## src/rtl/dcache_pkg.sv

```systemverilog
`default_nettype none
// ============================================================================
//  Module      : dcache_pkg
//  Description : Shared definitions for the data-cache tag/valid maintenance
//                logic: maintenance op encodings, cache geometry and the
//                maintenance controller state encoding.
//  Revision    : 1.0 - initial release
// ============================================================================
package dcache_pkg;

    localparam int NUM_WAYS   = 4;
    localparam int INDEX_W    = 6;
    localparam int TAG_W      = 20;
    localparam int LINE_OFF_W = 6;
    localparam int ADDR_W     = 32;

    // Maintenance op encodings carried on req_op
    localparam logic [1:0] OP_SWEEP_ALL = 2'b00;
    localparam logic [1:0] OP_INDEX_INV = 2'b01;
    localparam logic [1:0] OP_HIT_INV   = 2'b10;
    localparam logic [1:0] OP_RESERVED  = 2'b11;

    typedef enum logic [2:0] {
        ST_IDLE   = 3'd0,
        ST_SWEEP  = 3'd1,
        ST_LOOKUP = 3'd2,
        ST_CHECK  = 3'd3,
        ST_DONE   = 3'd4
    } state_t;

endpackage
`default_nettype wire

```

## src/rtl/tagv_maint_ctrl.sv

```systemverilog
`default_nettype none
// ============================================================================
//  Module      : tagv_maint_ctrl
//  Description : Tag/valid maintenance controller. Accepts one maintenance
//                request at a time and issues the matching invalidation
//                writes to the tag/valid memory:
//                  00 sweep-all        : clear every way of every set
//                  01 index-invalidate : clear one way at the request index
//                  10 hit-invalidate   : look up the address, clear hit ways
//                  11 reserved         : accepted, completes with no write
//  Ports       : clk, rstn (async, active-low)
//                req_valid/req_ready/req_op/req_addr/req_way : request
//                r_addr/lookup_tag/hit                       : lookup port
//                w_addr/we/tagv_clear                        : write port
//                busy/done                                   : status
//  Config      : `define TAGV_SWEEP_ON_RESET_EN makes reset exit perform a
//                full sweep (ending in a done pulse) before the first request
//                can be accepted.
//  Revision    : 1.0 - initial release
// ============================================================================
module tagv_maint_ctrl
    import dcache_pkg::*;
#(
    parameter int NUM_SETS = 64
) (
    input  logic                clk,
    input  logic                rstn,
    input  logic                req_valid,
    output logic                req_ready,
    input  logic [1:0]          req_op,
    input  logic [ADDR_W-1:0]   req_addr,
    input  logic [1:0]          req_way,
    output logic [ADDR_W-1:0]   r_addr,
    output logic [TAG_W-1:0]    lookup_tag,
    input  logic [NUM_WAYS-1:0] hit,
    output logic [ADDR_W-1:0]   w_addr,
    output logic [NUM_WAYS-1:0] we,
    output logic                tagv_clear,
    output logic                busy,
    output logic                done
);

    localparam logic [INDEX_W-1:0] C_LAST_IDX = INDEX_W'(NUM_SETS - 1);
    localparam int                 C_HI_PAD   = ADDR_W - INDEX_W - LINE_OFF_W;

`ifdef TAGV_SWEEP_ON_RESET_EN
    localparam state_t C_RESET_STATE = ST_SWEEP;
`else
    localparam state_t C_RESET_STATE = ST_IDLE;
`endif

    state_t              r_state;
    state_t              w_state_nxt;
    logic [INDEX_W-1:0]  r_idx;
    logic [ADDR_W-1:0]   r_req_addr;
    logic [1:0]          r_req_op;
    logic [1:0]          r_req_way;

    logic                w_accept;
    logic                w_sweep_last;
    logic                w_out_en;
    logic [NUM_WAYS-1:0] w_way_onehot;
    logic [NUM_WAYS-1:0] w_we;
    logic [ADDR_W-1:0]   w_wr_addr;
    logic [ADDR_W-1:0]   w_rd_addr;
    logic [TAG_W-1:0]    w_tag;

`ifdef TAGV_SWEEP_ON_RESET_EN
    // The reset state is SWEEP, so keep the status and write port quiet
    // while reset is held; the sweep only starts driving after release.
    assign w_out_en = rstn;
`else
    assign w_out_en = 1'b1;
`endif

    assign w_accept     = req_valid && (r_state == ST_IDLE);
    assign w_sweep_last = (r_idx == C_LAST_IDX);
    assign w_way_onehot = NUM_WAYS'(1) << r_req_way;

    // ------------------------------------------------------------------
    // State register, sweep counter and request latches
    // ------------------------------------------------------------------
    always_ff @(posedge clk or negedge rstn) begin
        if (!rstn) begin
            r_state    <= C_RESET_STATE;
            r_idx      <= '0;
            r_req_addr <= '0;
            r_req_op   <= OP_SWEEP_ALL;
            r_req_way  <= '0;
        end else begin
            r_state <= w_state_nxt;
            if (w_accept) begin
                r_req_addr <= req_addr;
                r_req_op   <= req_op;
                r_req_way  <= req_way;
                r_idx      <= '0;
            end else if ((r_state == ST_SWEEP) && !w_sweep_last) begin
                r_idx <= r_idx + INDEX_W'(1);
            end
        end
    end

    // ------------------------------------------------------------------
    // Next state and write/lookup port decode
    // ------------------------------------------------------------------
    always_comb begin
        w_state_nxt = r_state;
        w_we        = '0;
        w_wr_addr   = '0;
        w_rd_addr   = '0;
        w_tag       = '0;

        case (r_state)
            ST_IDLE: begin
                if (w_accept) begin
                    case (req_op)
                        OP_SWEEP_ALL: w_state_nxt = ST_SWEEP;
                        OP_HIT_INV:   w_state_nxt = ST_LOOKUP;
                        default:      w_state_nxt = ST_DONE;
                    endcase
                end
            end
            ST_SWEEP: begin
                w_we      = '1;
                w_wr_addr = {{C_HI_PAD{1'b0}}, r_idx, {LINE_OFF_W{1'b0}}};
                if (w_sweep_last) begin
                    w_state_nxt = ST_DONE;
                end
            end
            ST_LOOKUP: begin
                w_rd_addr   = r_req_addr;
                w_tag       = r_req_addr[ADDR_W-1 -: TAG_W];
                w_state_nxt = ST_CHECK;
            end
            ST_CHECK: begin
                // hit returns one cycle after the lookup; zero hits => no write
                w_we        = hit;
                w_wr_addr   = r_req_addr;
                w_state_nxt = ST_DONE;
            end
            ST_DONE: begin
                // Index-invalidate goes straight from accept to DONE, so its
                // single write lands in this cycle alongside the done pulse.
                if (r_req_op == OP_INDEX_INV) begin
                    w_we      = w_way_onehot;
                    w_wr_addr = r_req_addr;
                end
                w_state_nxt = ST_IDLE;
            end
            default: begin
                w_state_nxt = ST_IDLE;
            end
        endcase
    end

    assign req_ready  = (r_state == ST_IDLE) && w_out_en;
    assign busy       = (r_state != ST_IDLE) && w_out_en;
    assign done       = (r_state == ST_DONE) && w_out_en;
    assign we         = w_out_en ? w_we : '0;
    assign tagv_clear = |we;
    assign w_addr     = (|we) ? w_wr_addr : '0;
    assign r_addr     = w_rd_addr;
    assign lookup_tag = w_tag;

endmodule
`default_nettype wire

```

## config.mk

```make
export PLATFORM = ihp-sg13g2
export DESIGN_NAME = tagv_maint_ctrl
export DESIGN_NICKNAME = d
export VERILOG_FILES = /design/src/rtl/dcache_pkg.sv /design/src/rtl/tagv_maint_ctrl.sv
export SDC_FILE = /design/constraint.sdc
export NUM_CORES = 1
export LEC_CHECK = 0
export BUFFER_PORTS_ARGS = -buffer_cell sg13g2_buf_2
export CORE_ASPECT_RATIO = 1.2
export CORE_MARGIN = 22
export CORE_UTILIZATION = 48
export DETAILED_ROUTE_END_ITERATION = 6
export PLACE_DENSITY = 0.82
export SLEW_MARGIN = 10
export SYNTH_ARGS = -nofsm -noshare
export SYNTH_HDL_FRONTEND = slang
export SYNTH_SLANG_ARGS = --single-unit
```

## constraint.sdc

```tcl
create_clock -name clk -period 1.6 [get_ports clk]
set_clock_uncertainty 0.2 [all_clocks]
set_input_delay 0 -clock clk [delete_from_list [all_inputs] [get_ports clk]]
set_output_delay 0 -clock clk [all_outputs]
set_load 0.05 [all_outputs]
```

## ihp-sg13g2_excerpts/config.mk

```make
# Some lines of ihp-sg13g2/config.mk
# The design's config.mk overrides what is set with ?=.
export DONT_USE_CELLS += \
sg13g2_lgcp_1 \
sg13g2_sighold \
sg13g2_slgcp_1 \
sg13g2_dfrbp_2
export CORE_MARGIN ?= 17.5
export PLACE_DENSITY ?= 0.65
export MIN_ROUTING_LAYER    ?= Metal2
export MAX_ROUTING_LAYER    ?= Metal5
```

## ihp-sg13g2_excerpts/tech.lef

```lef
# Some lines of ihp-sg13g2/lef/sg13g2_tech.lef
LAYER Metal2
  TYPE ROUTING ;
  DIRECTION VERTICAL ;
  PITCH 0.48 ;
  WIDTH 0.20 ;
END Metal2
LAYER Metal3
  TYPE ROUTING ;
  DIRECTION HORIZONTAL ;
  PITCH 0.42 ;
  WIDTH 0.20 ;
END Metal3
LAYER Metal4
  TYPE ROUTING ;
  DIRECTION VERTICAL ;
  PITCH 0.48 ;
  WIDTH 0.20 ;
END Metal4
LAYER Metal5
  TYPE ROUTING ;
  DIRECTION HORIZONTAL ;
  PITCH 0.42 ;
  WIDTH 0.20 ;
END Metal5
# Some lines of ihp-sg13g2/lef/sg13g2_stdcell.lef
SITE CoreSite
  CLASS CORE ;
  SIZE 0.48 BY 3.78 ;
END CoreSite
```

## ihp-sg13g2_excerpts/setRC.tcl

```tcl
# Some lines of ihp-sg13g2/setRC.tcl
# kohm/um and pF/um, for estimates until the routed wires are extracted.
set_layer_rc -layer Metal2 -resistance 2.53519E-03 -capacitance 1.69121E-04
set_layer_rc -layer Metal3 -resistance 1.54329E-03 -capacitance 1.82832E-04
set_layer_rc -layer Metal4 -resistance 6.31424E-04 -capacitance 1.66454E-04
set_layer_rc -layer Metal5 -resistance 6.84051E-04 -capacitance 8.57431E-05
set_wire_rc -signal -resistance 2.07259E-03 -capacitance 1.73072E-04
set_wire_rc -clock -resistance 2.48603E-03 -capacitance 1.44812E-04
```

## ihp-sg13g2_excerpts/cells.lib

```liberty
/* An excerpt, not the whole library; the values are those that the flow read. Cells: for some kinds
   of gate, the type with the most instances after synthesis (run 1). Some cells of the worst setup
   path after synthesis (run 1) are included. Delay tables are given for some arcs of that path, cut
   to the rows and columns near its slews and loads. Of an arc's conditions, only those that set its
   delay on the path are kept. Further tables are examples, with their first few index points only.
   Other cells, attributes and tables are omitted. */
/* ihp-sg13g2/lib/sg13g2_stdcell_typ_1p20V_25C.lib */
library (sg13g2_stdcell_typ_1p20V_25C) {
  delay_model : table_lookup;
  capacitive_load_unit (1,pf);
  leakage_power_unit : "1pW";
  time_unit : "1ns";
  voltage_unit : "1V";
  nom_temperature : 25;
  nom_voltage : 1.2;
  operating_conditions (sg13g2_stdcell_typ_1p20V_25C) {
    process : 1;
    temperature : 25;
    voltage : 1.2;
  }
  lu_table_template (TIMING_DELAY_7x7ds1) {
    variable_1 : input_net_transition;
    variable_2 : total_output_net_capacitance;
  }
  power_lut_template (passive_POWER_7x1ds1) {
    variable_1 : input_transition_time;
  }
  cell (sg13g2_and2_1) {
    area : 9.072;
    cell_leakage_power : 137.61;
    pin (X) {
      direction : "output";
      function : "(A*B)";
    }
    pin (A) {
      direction : "input";
      capacitance : 0.00254256;
    }
    pin (B) {
      direction : "input";
      capacitance : 0.00253612;
    }
  }
  cell (sg13g2_and2_2) {
    area : 10.8864;
    pin (X) {
      direction : "output";
      function : "(A*B)";
      timing () {
        related_pin : "B";
        timing_sense : positive_unate;
        timing_type : combinational;
        cell_rise (TIMING_DELAY_7x7ds1) {
          index_1 ("0.174, 0.3294, 0.6408, 1.263");
          index_2 ("0.001, 0.0468");
          values ( \
            "0.144608, 0.224905", \
            "0.181627, 0.265615", \
            "0.235511, 0.327055", \
            "0.307934, 0.414085" \
          );
        }
      }
    }
    pin (A) {
      direction : "input";
      capacitance : 0.00253864;
    }
    pin (B) {
      direction : "input";
      capacitance : 0.00255322;
    }
  }
  cell (sg13g2_buf_16) {
    area : 45.36;
    pin (X) {
      direction : "output";
      function : "A";
      timing () {
        related_pin : "A";
        timing_sense : positive_unate;
        timing_type : combinational;
        cell_rise (TIMING_DELAY_7x7ds1) {
          index_1 ("0.0186, 0.0966");
          index_2 ("0.001, 0.3744");
          values ( \
            "0.0559696, 0.129942", \
            "0.09361, 0.168776" \
          );
        }
      }
    }
    pin (A) {
      direction : "input";
      capacitance : 0.0170499;
    }
  }
  cell (sg13g2_dfrbpq_1) {
    area : 48.9888;
    cell_leakage_power : 510.516;
    pin (Q) {
      direction : "output";
      function : "IQ";
      timing () {
        related_pin : "CLK";
        timing_sense : non_unate;
        timing_type : rising_edge;
        cell_fall (TIMING_DELAY_7x7ds1) {
          index_1 ("0.0186, 0.0966, 0.174");
          index_2 ("0.001, 0.0234");
          values ( \
            "0.154285, 0.209118", \
            "0.191894, 0.246853", \
            "0.217177, 0.272107" \
          );
        }
      }
    }
    pin (CLK) {
      direction : "input";
      capacitance : 0.00276968;
      internal_power () {
        rise_power (passive_POWER_7x1ds1) {
          index_1 ("0.0186, 0.0966");
          values ( \
            "0.0110468, 0.0106605" \
          );
        }
      }
    }
    pin (D) {
      direction : "input";
      capacitance : 0.00141962;
    }
    pin (RESET_B) {
      direction : "input";
      capacitance : 0.00508666;
    }
    ff (IQ,IQN) {
      clear : "RESET_B'";
      clocked_on : "CLK";
      next_state : "D";
    }
  }
  cell (sg13g2_mux2_1) {
    area : 18.144;
    cell_leakage_power : 246.339;
    pin (X) {
      direction : "output";
      function : "(!S*A0)+(S*A1)";
      timing () {
        related_pin : "S";
        timing_sense : negative_unate;
        timing_type : combinational;
        when : "(A0 * !A1)";
        cell_fall (TIMING_DELAY_7x7ds1) {
          index_1 ("0.0186, 0.0966");
          index_2 ("0.001, 0.0234");
          values ( \
            "0.138607, 0.204684", \
            "0.171992, 0.237997" \
          );
        }
      }
    }
    pin (A0) {
      direction : "input";
      capacitance : 0.00278055;
    }
    pin (A1) {
      direction : "input";
      capacitance : 0.00288461;
    }
    pin (S) {
      direction : "input";
      capacitance : 0.00505031;
    }
  }
}
```

# Use of the excerpt's cells after synthesis (run 1)
# synth_cell_usage
cell_type	n	area_um2
dfrbpq_1	45	2204.5
mux2_1	36	653.2
and2_1	35	317.5
buf_16	3	136.1
and2_2	1	10.9
other types (22)	136	1197.5
total	256	4519.6

# Worst setup path after synthesis (run 1), arc by arc
# OpenSTA, ideal clock, no wires.
# synth_path_start
path_type	register -> register
launch_clk_at_ns	0.0000
# synth_arcs
cell_type	arc	edges	input_slew_ns	fanout	load_cap_pF	arc_delay_ns
dfrbpq_1	CLK -> Q	rise -> fall	0.0000	6	0.0230	0.1992
nor3_2	A -> Y	fall -> rise	0.0776	6	0.0647	0.3743
and2_2	B -> X	rise -> rise	0.4303	2	0.0260	0.2464
buf_16	A -> X	rise -> rise	0.0785	10	0.0754	0.0998
buf_16	A -> X	rise -> rise	0.0350	10	0.0510	0.0738
mux2_1	S -> X	rise -> fall	0.0273	1	0.0014	0.1436
# synth_path_end
arrival_time_ns	1.1370
required_ns	1.2782
path_slack_ns	0.1412

==> results of run 1 <==
==> state kept, by name (all words and copies together), names as in the netlist <==
register,flops
r_idx,6
r_req_addr,32
r_state,3
r_req_way,2
r_req_op,2
==> cells in the final DEF, fill, tap and decap left out, types with 3 or more instances in the layout <==
| cell | synthesis | final |
|---|---|---|
| a21oi_1 | 4 | 4 |
| and2_1 | 35 | 34 |
| buf_1 | 24 | 24 |
| buf_2 | 2 | 134 |
| buf_4 | 2 | 15 |
| dfrbpq_1 | 45 | 44 |
| dlygate4sd3_1 | 0 | 40 |
| inv_1 | 11 | 13 |
| mux2_1 | 36 | 36 |
| nand2_1 | 10 | 10 |
| nand2b_1 | 4 | 3 |
| nor2_1 | 6 | 6 |
| nor2_2 | 3 | 3 |
| nor2b_1 | 32 | 32 |
| nor3_1 | 7 | 7 |
| o21ai_1 | 16 | 16 |
==> layout make-up <==
type | instances | area, um2 | area share
Clock inverter | 3 | 16.3 | 0.00254
Sequential cell | 45 | 2210 | 0.343
Timing Repair Buffer | 204 | 2130 | 0.331
Multi-Input combinational cell | 168 | 1880 | 0.293
Inverter | 11 | 61.7 | 0.00960
Clock buffer | 9 | 131 | 0.0203
==> power breakdown <==
group / internal, mW / switching (mW)
logic: 1.00 / 1.35
registers: 2.23 / 0.272
clock network: 0.212 / 0.246
total: 3.44 / 1.86
==> cell usage after synthesis (all sizes together) <==
master  count
nor2        9
and4        2
nor4        2
nand2      10
mux2       36
and2       36
nand3       2
dfrbpq     45
a21o        1
buf        32
nor2b      32
nand4       2
o21ai      16
inv        11
a22oi       1
a21oi       4
nor3        8
and3        1
nand2b      4
a221oi      2
==> routing by layer <==
layer | up-vias | GRT usage
Metal1 | 1233 | -
Metal2 | 1079 | 0.243
Metal3 | 62 | 0.111
Metal4 | 2 | 0
Metal5 | - | 0
==> logic make-up (layout without fill, tap and decap cells) <==
group,after synthesis,after routing
muxes,36,36
buffers and inverters,43,227
and+or+nand+nor,108,108
AOI/OAI and AO/OA,24,24
DFF,45,45
==> through the flow <==
step / cell area [um2] / setup slack [ns] / util / power, mW / hold WS [ns]
floorplan: 4520 / 0.141 / - / 4.24 / -0.118
global placement: 5550 / 0.310 / 0.616 / 4.68 / -0.0108
detailed placement: 5550 / 0.258 / 0.616 / 4.73 / -0.0100
CTS: 6350 / 0.00124 / 0.705 / 5.27 / 0.109
global route: 6430 / 0.00573 / 0.713 / 5.54 / 0.111
finish: 6430 / 0.0923 / 0.713 / 5.31 / 0.113
==> path summary, 6_finish.rpt <==
path / from / end
setup reg to reg: r_state[0] / r_req_addr[19]
hold / removal: hit[3] / we[3]
hold reg to reg: r_req_op[1] / r_req_op[1]
setup / recovery: r_state[0] / w_addr[10]
max in group asynchronous: rstn / r_req_addr[28]
min in group asynchronous: rstn / r_req_addr[3]
==> worst min-delay path, cell delays in order <==
cell	delay, ns
buf_2	0.07
o21ai_1	0.06
o21ai_1	0.04
buf_2	0.14
==> repair_timing <==
action | 4_1_cts | 5_1_grt
gates resized for setup | 0 | 14
hold buffers | 40 | 0
setup buffers | 0 | 4
hold endpoints to repair | 61 | 0
setup endpoints to repair | 0 | 64
==> metrics.txt, run 1 <==
Worst setup SP type flip-flop; crit path buf inv count 2; worst min path class in -> out; Ports 135; First DRT Iteration DRCs 150; pins over their fanout limit 0; cell row count 27; reg2reg path depth 4; H-tree Lvls 3; Seq/Total Area, Yosys 0.488; Crit Path Class reg -> out; Avg Inst Size Synth 17.7 um2; post-synthesis compound-gate area fraction 0.0518; most used cell, CP nor2_2; worst-path cell chain nor2_2 > and4_1 > nor2_2 > buf_1 > o21ai_1 > buf_2; post-synth cell types 27; Tot GR Track Use 0.0839; TAP cells 0; Max Fanout on Critical Path 7; Syn Std Cell Area 4520 um2; largest net degree at the start of global routing 9; Pwr per Cell Area 826 nW/um2; Pleak 217 nW; Peak supply drop 8130 uV; CTS tree done; clock sink count 45; final period utilization 0.942; share of post-route cells with drive strength above 1 0.359; DR vias/cell 5.40; router iterations before antenna repair 5; Period minus WS final 1.51 ns; Post-route DRC 0; Crit. path cell count 6; core area 9010 um2; Final #Nets 482; xor-xnor portion of the synthesized cell area 0; Yosys reg bits 45; clock tree buffer depth 2; WL Metal2 7510 um; Clock transition at path regs 0.05 ns; main combinational cell family by area after synthesis simple AND/OR/NAND/NOR gates; setup TNS 0 ns; final wirelength 12500 um; first-pass GRT wire length 17900 um; yosys warns 1; dpl hpwl 9370 um; die outline height 150 um; initial core utilization 0.501; GPL Wtd Cong 0.610; Req. time, crit path 1.40 ns; Filler cells 422; Max stage delay on crit path 0.24 ns; Routed Antenna Nets 0; status finished clean; reg2reg setup slack 0.21 ns; vias in the first global route 2424; Slew @ Worst Pin 0.235 ns; vias 2376; initial antenna violation count 0; Clk Latency, worst-skew pair 0.23 ns; Die Width 133 um; DR WL Metal3 4650 um; Synth area leader dfrbpq_1; CTS root buf buf_4; CP endpoint kind output pin; final non-filler cell total 440; Layout area overhead 42.2%; highest routed layer Metal5; WL Metal4 297 um; RSZ-0062 raised after global routing false; Final Max Slew Viols 0; Wirelength per Cell 28.3 um; CP arrival 1.31 ns; max_cap viols 0; Inst Count DP 384; hold depth 4; mux contribution to synthesized area 0.145; n_diodes 0; Slew Limit Headroom 0.906; Final Setup Violations 0; cell count after synthesis 256; simple-gate portion of the synthesized area 0.218; Yosys top cell area share 0.488; Num CTS Buffers 9; total gr overflow 0; syn_nets 299; Final Hold Vio Count 0; crit-path leading delay family simple AND/OR/NAND/NOR gates; ranking of synthesized cells by area dfrbpq_1 (49%), mux2_1 (14%), and2_1 (7.0%); Fmax 663 MHz; I/O Buffers 134; slowest stage cell, crit path dfrbpq_1; die area 19900 um2
(Power assumes the default switching activity.)
==> run 2: changes to the inputs <==
- CORE_UTILIZATION: 48 -> 52
- PLACE_DENSITY: 0.82 -> 0.88
- clock period: 1.6 -> 1.9 ns (I/O delays scaled with it)
==> metrics.txt, run 2 (synthesis gave the netlist of run 1 again) <==
status finished clean; Final Max Slew Viols 0 (unchanged); layer with the highest usage Metal2; H-tree Lvls 3 (unchanged); GPL Wtd Cong 0.521 (-15%); Pleak 187 nW (-14%); total gr overflow 0 (unchanged); Post-route DRC 0 (unchanged); final wirelength 12100 um (-3.3%); Peak supply drop 6940 uV (-15%); Layout area overhead 39.3%; CTS-repair resized insts 0 (unchanged); clock sink count 45 (unchanged); most frequent cells in the layout buf_2 (136), dfrbpq_1 (45), dlygate4sd3_1 (39); worst min path class in -> out; Post-CTS Setup Bufs 0 (unchanged); CP endpoint kind output pin; Pwr per Cell Area 699 nW/um2 (-15%); Ports 135 (unchanged); pins over their fanout limit 0 (unchanged); most common cell after layout, fill and taps aside buf_2; first-pass GRT wire length 17500 um (-2.5%); initial antenna violation count 0 (unchanged); CTS tree done; Placed Area 5510 um2 (-0.72%); DR vias/cell 5.47 (+1.3%); worst hold path startpoint hit[2]; final period utilization 0.916; Worst setup SP type flip-flop; CP arrival 1.54 ns (+0.23 ns); Biggest register r_req_addr; core area 8350 um2 (-7.4%); largest net degree at the start of global routing 9 (unchanged); Worst R2R Start r_state[0]; setup TNS 0 ns (unchanged); CTS root buf buf_4; Die Width 129 um (-2.6%); n_diodes 0 (unchanged); RSZ-0062 raised after global routing false; I/O Buffers 134 (unchanged); cell row count 26 (-3.7%); router iterations before antenna repair 4 (-1); share of post-route cells with drive strength above 1 0.349 (-0.0103); Slew Limit Headroom 0.893 (-0.0127); clock tree buffer depth 2 (unchanged); Req. time, crit path 1.70 ns (+0.30 ns); Max Fanout on Critical Path 8 (+1); reg2reg setup slack 0.34 ns (+0.13 ns); Top Registers r_req_addr x32, r_idx x6, r_state x3; vias in the first global route 2388 (-1.5%); Clk Latency, worst-skew pair 0.22 ns (about the same); Routed Antenna Nets 0 (unchanged); Final #Nets 472 (-2.1%); Num CTS Buffers 9 (unchanged); Crit Path Class reg -> out; Final Setup Violations 0 (unchanged); Clock transition at path regs 0.04 ns (about the same); Setup crit start r_state[1]; Final Hold Vio Count 0 (unchanged); dpl hpwl 9300 um (-0.80%); GRT Metal2 Usage 0.246 (+0.00337); vias 2352 (-1.0%); max_cap viols 0 (unchanged); GR Metal3 Demand/Resource 0.113 (+0.00179); Fmax 575 MHz; Wirelength per Cell 28.0 um (-1.1%); First DRT Iteration DRCs 154 (+2.7%); initial core utilization 0.541 (+0.0399); global routing usage on Metal4 0 (unchanged); TAP cells 0 (unchanged); max reg flops 32 (unchanged); Period minus WS final 1.74 ns; Tot GR Track Use 0.0862 (+0.00231); Slew @ Worst Pin 0.267 ns (+0.0319 ns); Finished Cell Area 6290 um2 (-2.1%); die outline height 146 um (-2.8%); die area 18900 um2 (-5.3%)
-- run 2: critical path, stage by stage (launching register included) --
cell	delay [ns]
dfrbpq_1	0.22
buf_1	0.18
nor2_2	0.08
and4_1	0.12
nor2_2	0.14
buf_1	0.19
buf_1	0.19
nor2b_1	0.06
buf_2	0.15
-- run 2: power breakdown --
group | total [mW] | internal, mW | switching [mW]
logic | 1.93 | 0.804 | 1.13
clock network | 0.372 | 0.179 | 0.194
registers | 2.10 | 1.88 | 0.220
total | 4.40 | 2.86 | 1.54
-- run 2: per-layer routing --
| metal | vias to the layer above | part of all wire | wire length [um] |
|---|---|---|---|
| Metal1 | 1213 | - | - |
| Metal2 | 1076 | 0.58 | 7020 |
| Metal3 | 61 | 0.39 | 4660 |
| Metal4 | 2 | 0.030 | 364 |
| Metal5 | - | 0.00025 | 3 |
-- run 2: area by class of cell --
cell class              instances  area [um2]
flip-flops and latches         45        2200
fillers                       345        2060
repair buffers                194        2010
multi-input cells             168        1870
clock buffers                   9         131
inverters                      11        59.9
clock inverters                 3        16.3
-- run 2: what timing repair did --
item / CTS / global route
hold buffers: 39 / 0
setup endpoints to repair: 0 / 0
endpoints found under the hold margin: 62 / 0
-- run 2: through the flow --
| stage | hold slack (ns) | setup slack [ns] | power, mW | util | instances |
|---|---|---|---|---|---|
| 4_1_cts | 0.106 | 0.149 | 4.41 | 0.754 | 430 |
| 2_1_floorplan | -0.118 | 0.441 | 3.57 | - | 256 |
| 3_3_place_gp | -0.0111 | 0.455 | 3.93 | 0.660 | 379 |
| 6_report | 0.113 | 0.160 | 4.40 | 0.754 | 430 |
| 5_1_grt | 0.105 | 0.0208 | 4.58 | 0.754 | 430 |
| 3_5_place_dp | -0.0107 | 0.413 | 3.97 | 0.660 | 379 |
-- run 2: path summary, 6_finish.rpt --
path,to,depth (start not counted)
setup / recovery,w_addr[5],8
hold / removal,we[2],4
setup reg to reg,r_req_way[1],4
hold reg to reg,r_req_addr[15],1
max in group asynchronous,r_req_addr[5],4
min in group asynchronous,r_req_way[1],2
==> run 3: changes to the inputs <==
- CORE_UTILIZATION: 52 -> 53
- CTS_BUF_LIST: default -> sg13g2_buf_4
- PLACE_DENSITY: 0.88 -> 0.89
- REMOVE_ABC_BUFFERS: default -> 1
- SKIP_CTS_REPAIR_TIMING: default -> 1
==> metrics.txt, run 3 (synthesis gave the netlist of run 1 again) <==
status finished clean; core area 8260 um2 (-1.1%); Pwr per Cell Area 724 nW/um2 (+3.6%); clock tree buffer depth 2 (unchanged); final period utilization 0.943 (+0.0276); crit-path leading delay family simple AND/OR/NAND/NOR gates; clock sink count 45 (unchanged); initial antenna violation count 0 (unchanged); Post-route DRC 0 (unchanged); CTS root buf buf_4; worst min path class in -> out; total gr overflow 0 (unchanged); die area 18600 um2 (-1.3%); Slew Limit Headroom 0.892 (-0.00189); Placed Area 5520 um2 (+0.13%); Worst setup SP type flip-flop; max_cap viols 0 (unchanged); slowest stage cell, crit path dfrbpq_1; Inst Count DP 380 (+0.26%); final wirelength 14900 um (+24%); Fmax 558 MHz (-2.9%); CP arrival 1.59 ns (+0.05 ns); Layout area overhead 40.1%; final non-filler cell total 433 (+0.70%); Final Max Slew Viols 0 (unchanged); WL Metal4 1050 um (+190%); Peak supply drop 14000 uV (+100%); TAP cells 0 (unchanged); pins over their fanout limit 0 (unchanged); vias 2722 (+16%); H-tree Lvls 3 (unchanged); most frequent cells in the layout buf_2 (136), dfrbpq_1 (45), dlygate4sd3_1 (41); Max Fanout on Critical Path 8 (unchanged); largest net degree at the start of global routing 9 (unchanged); Clk Latency, worst-skew pair 0.22 ns (about the same); Wirelength per Cell 34.5 um (+23%); vias in the first global route 2341 (-2.0%); I/O Buffers 134 (unchanged); DR WL Metal3 6250 um (+34%); first-pass GRT wire length 16900 um (-3.3%); CTS tree done; setup TNS 0 ns (unchanged); cell row count 26 (unchanged); Final Hold Vio Count 0 (unchanged); Die Width 128 um (-0.62%); max reg flops 32 (unchanged); most common cell after layout, fill and taps aside buf_2; Period minus WS final 1.79 ns (+0.0524 ns); Tot GR Track Use 0.0844 (-0.00183); Crit Path Class reg -> out; initial core utilization 0.547 (+0.00619); router iterations before antenna repair 5 (+1); crit path buf inv count 3 (-1); Final Setup Violations 0 (unchanged); Biggest register r_req_addr; DR vias/cell 6.29 (+15%); Pleak 190 nW (+1.8%); Clock transition at path regs 0.05 ns (about the same); First DRT Iteration DRCs 264 (+71%); die outline height 145 um (-0.66%); Slew @ Worst Pin 0.272 ns (+0.00473 ns); WL Metal2 7620 um (+8.5%); Num CTS Buffers 9 (unchanged); dpl hpwl 9710 um (+4.5%); n_diodes 0 (unchanged); worst-path cell chain nand2b_1 > nor3_1 > nor2_2 > buf_1 > buf_1 > nor2b_1 > buf_2; GPL Wtd Cong 0.632 (+21%); Max stage delay on crit path 0.25 ns (+0.03 ns); Filler cells 278 (-19%); share of post-route cells with drive strength above 1 0.346 (-0.00242); Finished Cell Area 6330 um2 (+0.63%); Final Power 4.59 mW (+4.3%); Routed Antenna Nets 0 (unchanged); Ports 135 (unchanged); most used cell, CP buf_1; Final #Nets 475 (+0.64%); Top Registers r_req_addr x32, r_idx x6, r_state x3; CP endpoint kind output pin; Req. time, crit path 1.70 ns (about the same)
run 3: cell count changes in the layout (fill, tap and decap cells not counted), sizes merged:
cell         delta
dlygate4sd3     +2
buf             +1
run 3: layer usage:
metal | vias to the layer above | global-route usage | part of all wire
Metal1 | 1214 | - | -
Metal2 | 1326 | 0.206 | 0.51
Metal3 | 176 | 0.137 | 0.42
Metal4 | 6 | 0.00223 | 0.070
Metal5 | - | 0 | 0.0013
run 3: stage by stage:
step	util	setup WS (ns)	hold slack [ns]
2_1_floorplan	-	0.232	-0.118
5_1_grt	0.767	-0.0115	0.121
3_5_place_dp	0.668	0.331	-0.0101
4_1_cts	0.686	0.194	-0.250
3_3_place_gp	0.668	0.438	-0.0117
6_report	0.767	0.107	0.107
run 3: path summary, 6_finish.rpt:
| check | slack (ns) | end | startpoint | depth (start not counted) |
|---|---|---|---|---|
| max | 0.11 | w_addr[24] | r_state[0] | 7 |
| min | 0.11 | we[1] | hit[1] | 4 |
| max reg2reg | 0.27 | r_req_addr[3] | r_state[0] | 5 |
| min reg2reg | 0.13 | r_req_addr[9] | r_req_addr[9] | 1 |
| max in group asynchronous | 0.76 | r_req_addr[15] | rstn | 4 |
| min in group asynchronous | 0.19 | r_req_addr[26] | rstn | 2 |
run 3: worst min-delay path, cell delays in order:
cell,delay [ns]
buf_2,0.07
o21ai_1,0.06
o21ai_1,0.04
buf_2,0.14
run 3: cell type report:
type	count	area, um2	area share
clock buffers	9	131	0.0206
clock inverters	3	16.3	0.00258
inverters	11	59.9	0.00945
multi-input cells	168	1870	0.296
flip-flops and latches	45	2200	0.348
repair buffers	197	2050	0.323
run 3: where the power goes:
group | internal (mW) | switching [mW]
logic | 0.823 | 1.21
clock network | 0.179 | 0.226
registers | 1.87 | 0.278
total | 2.88 | 1.71
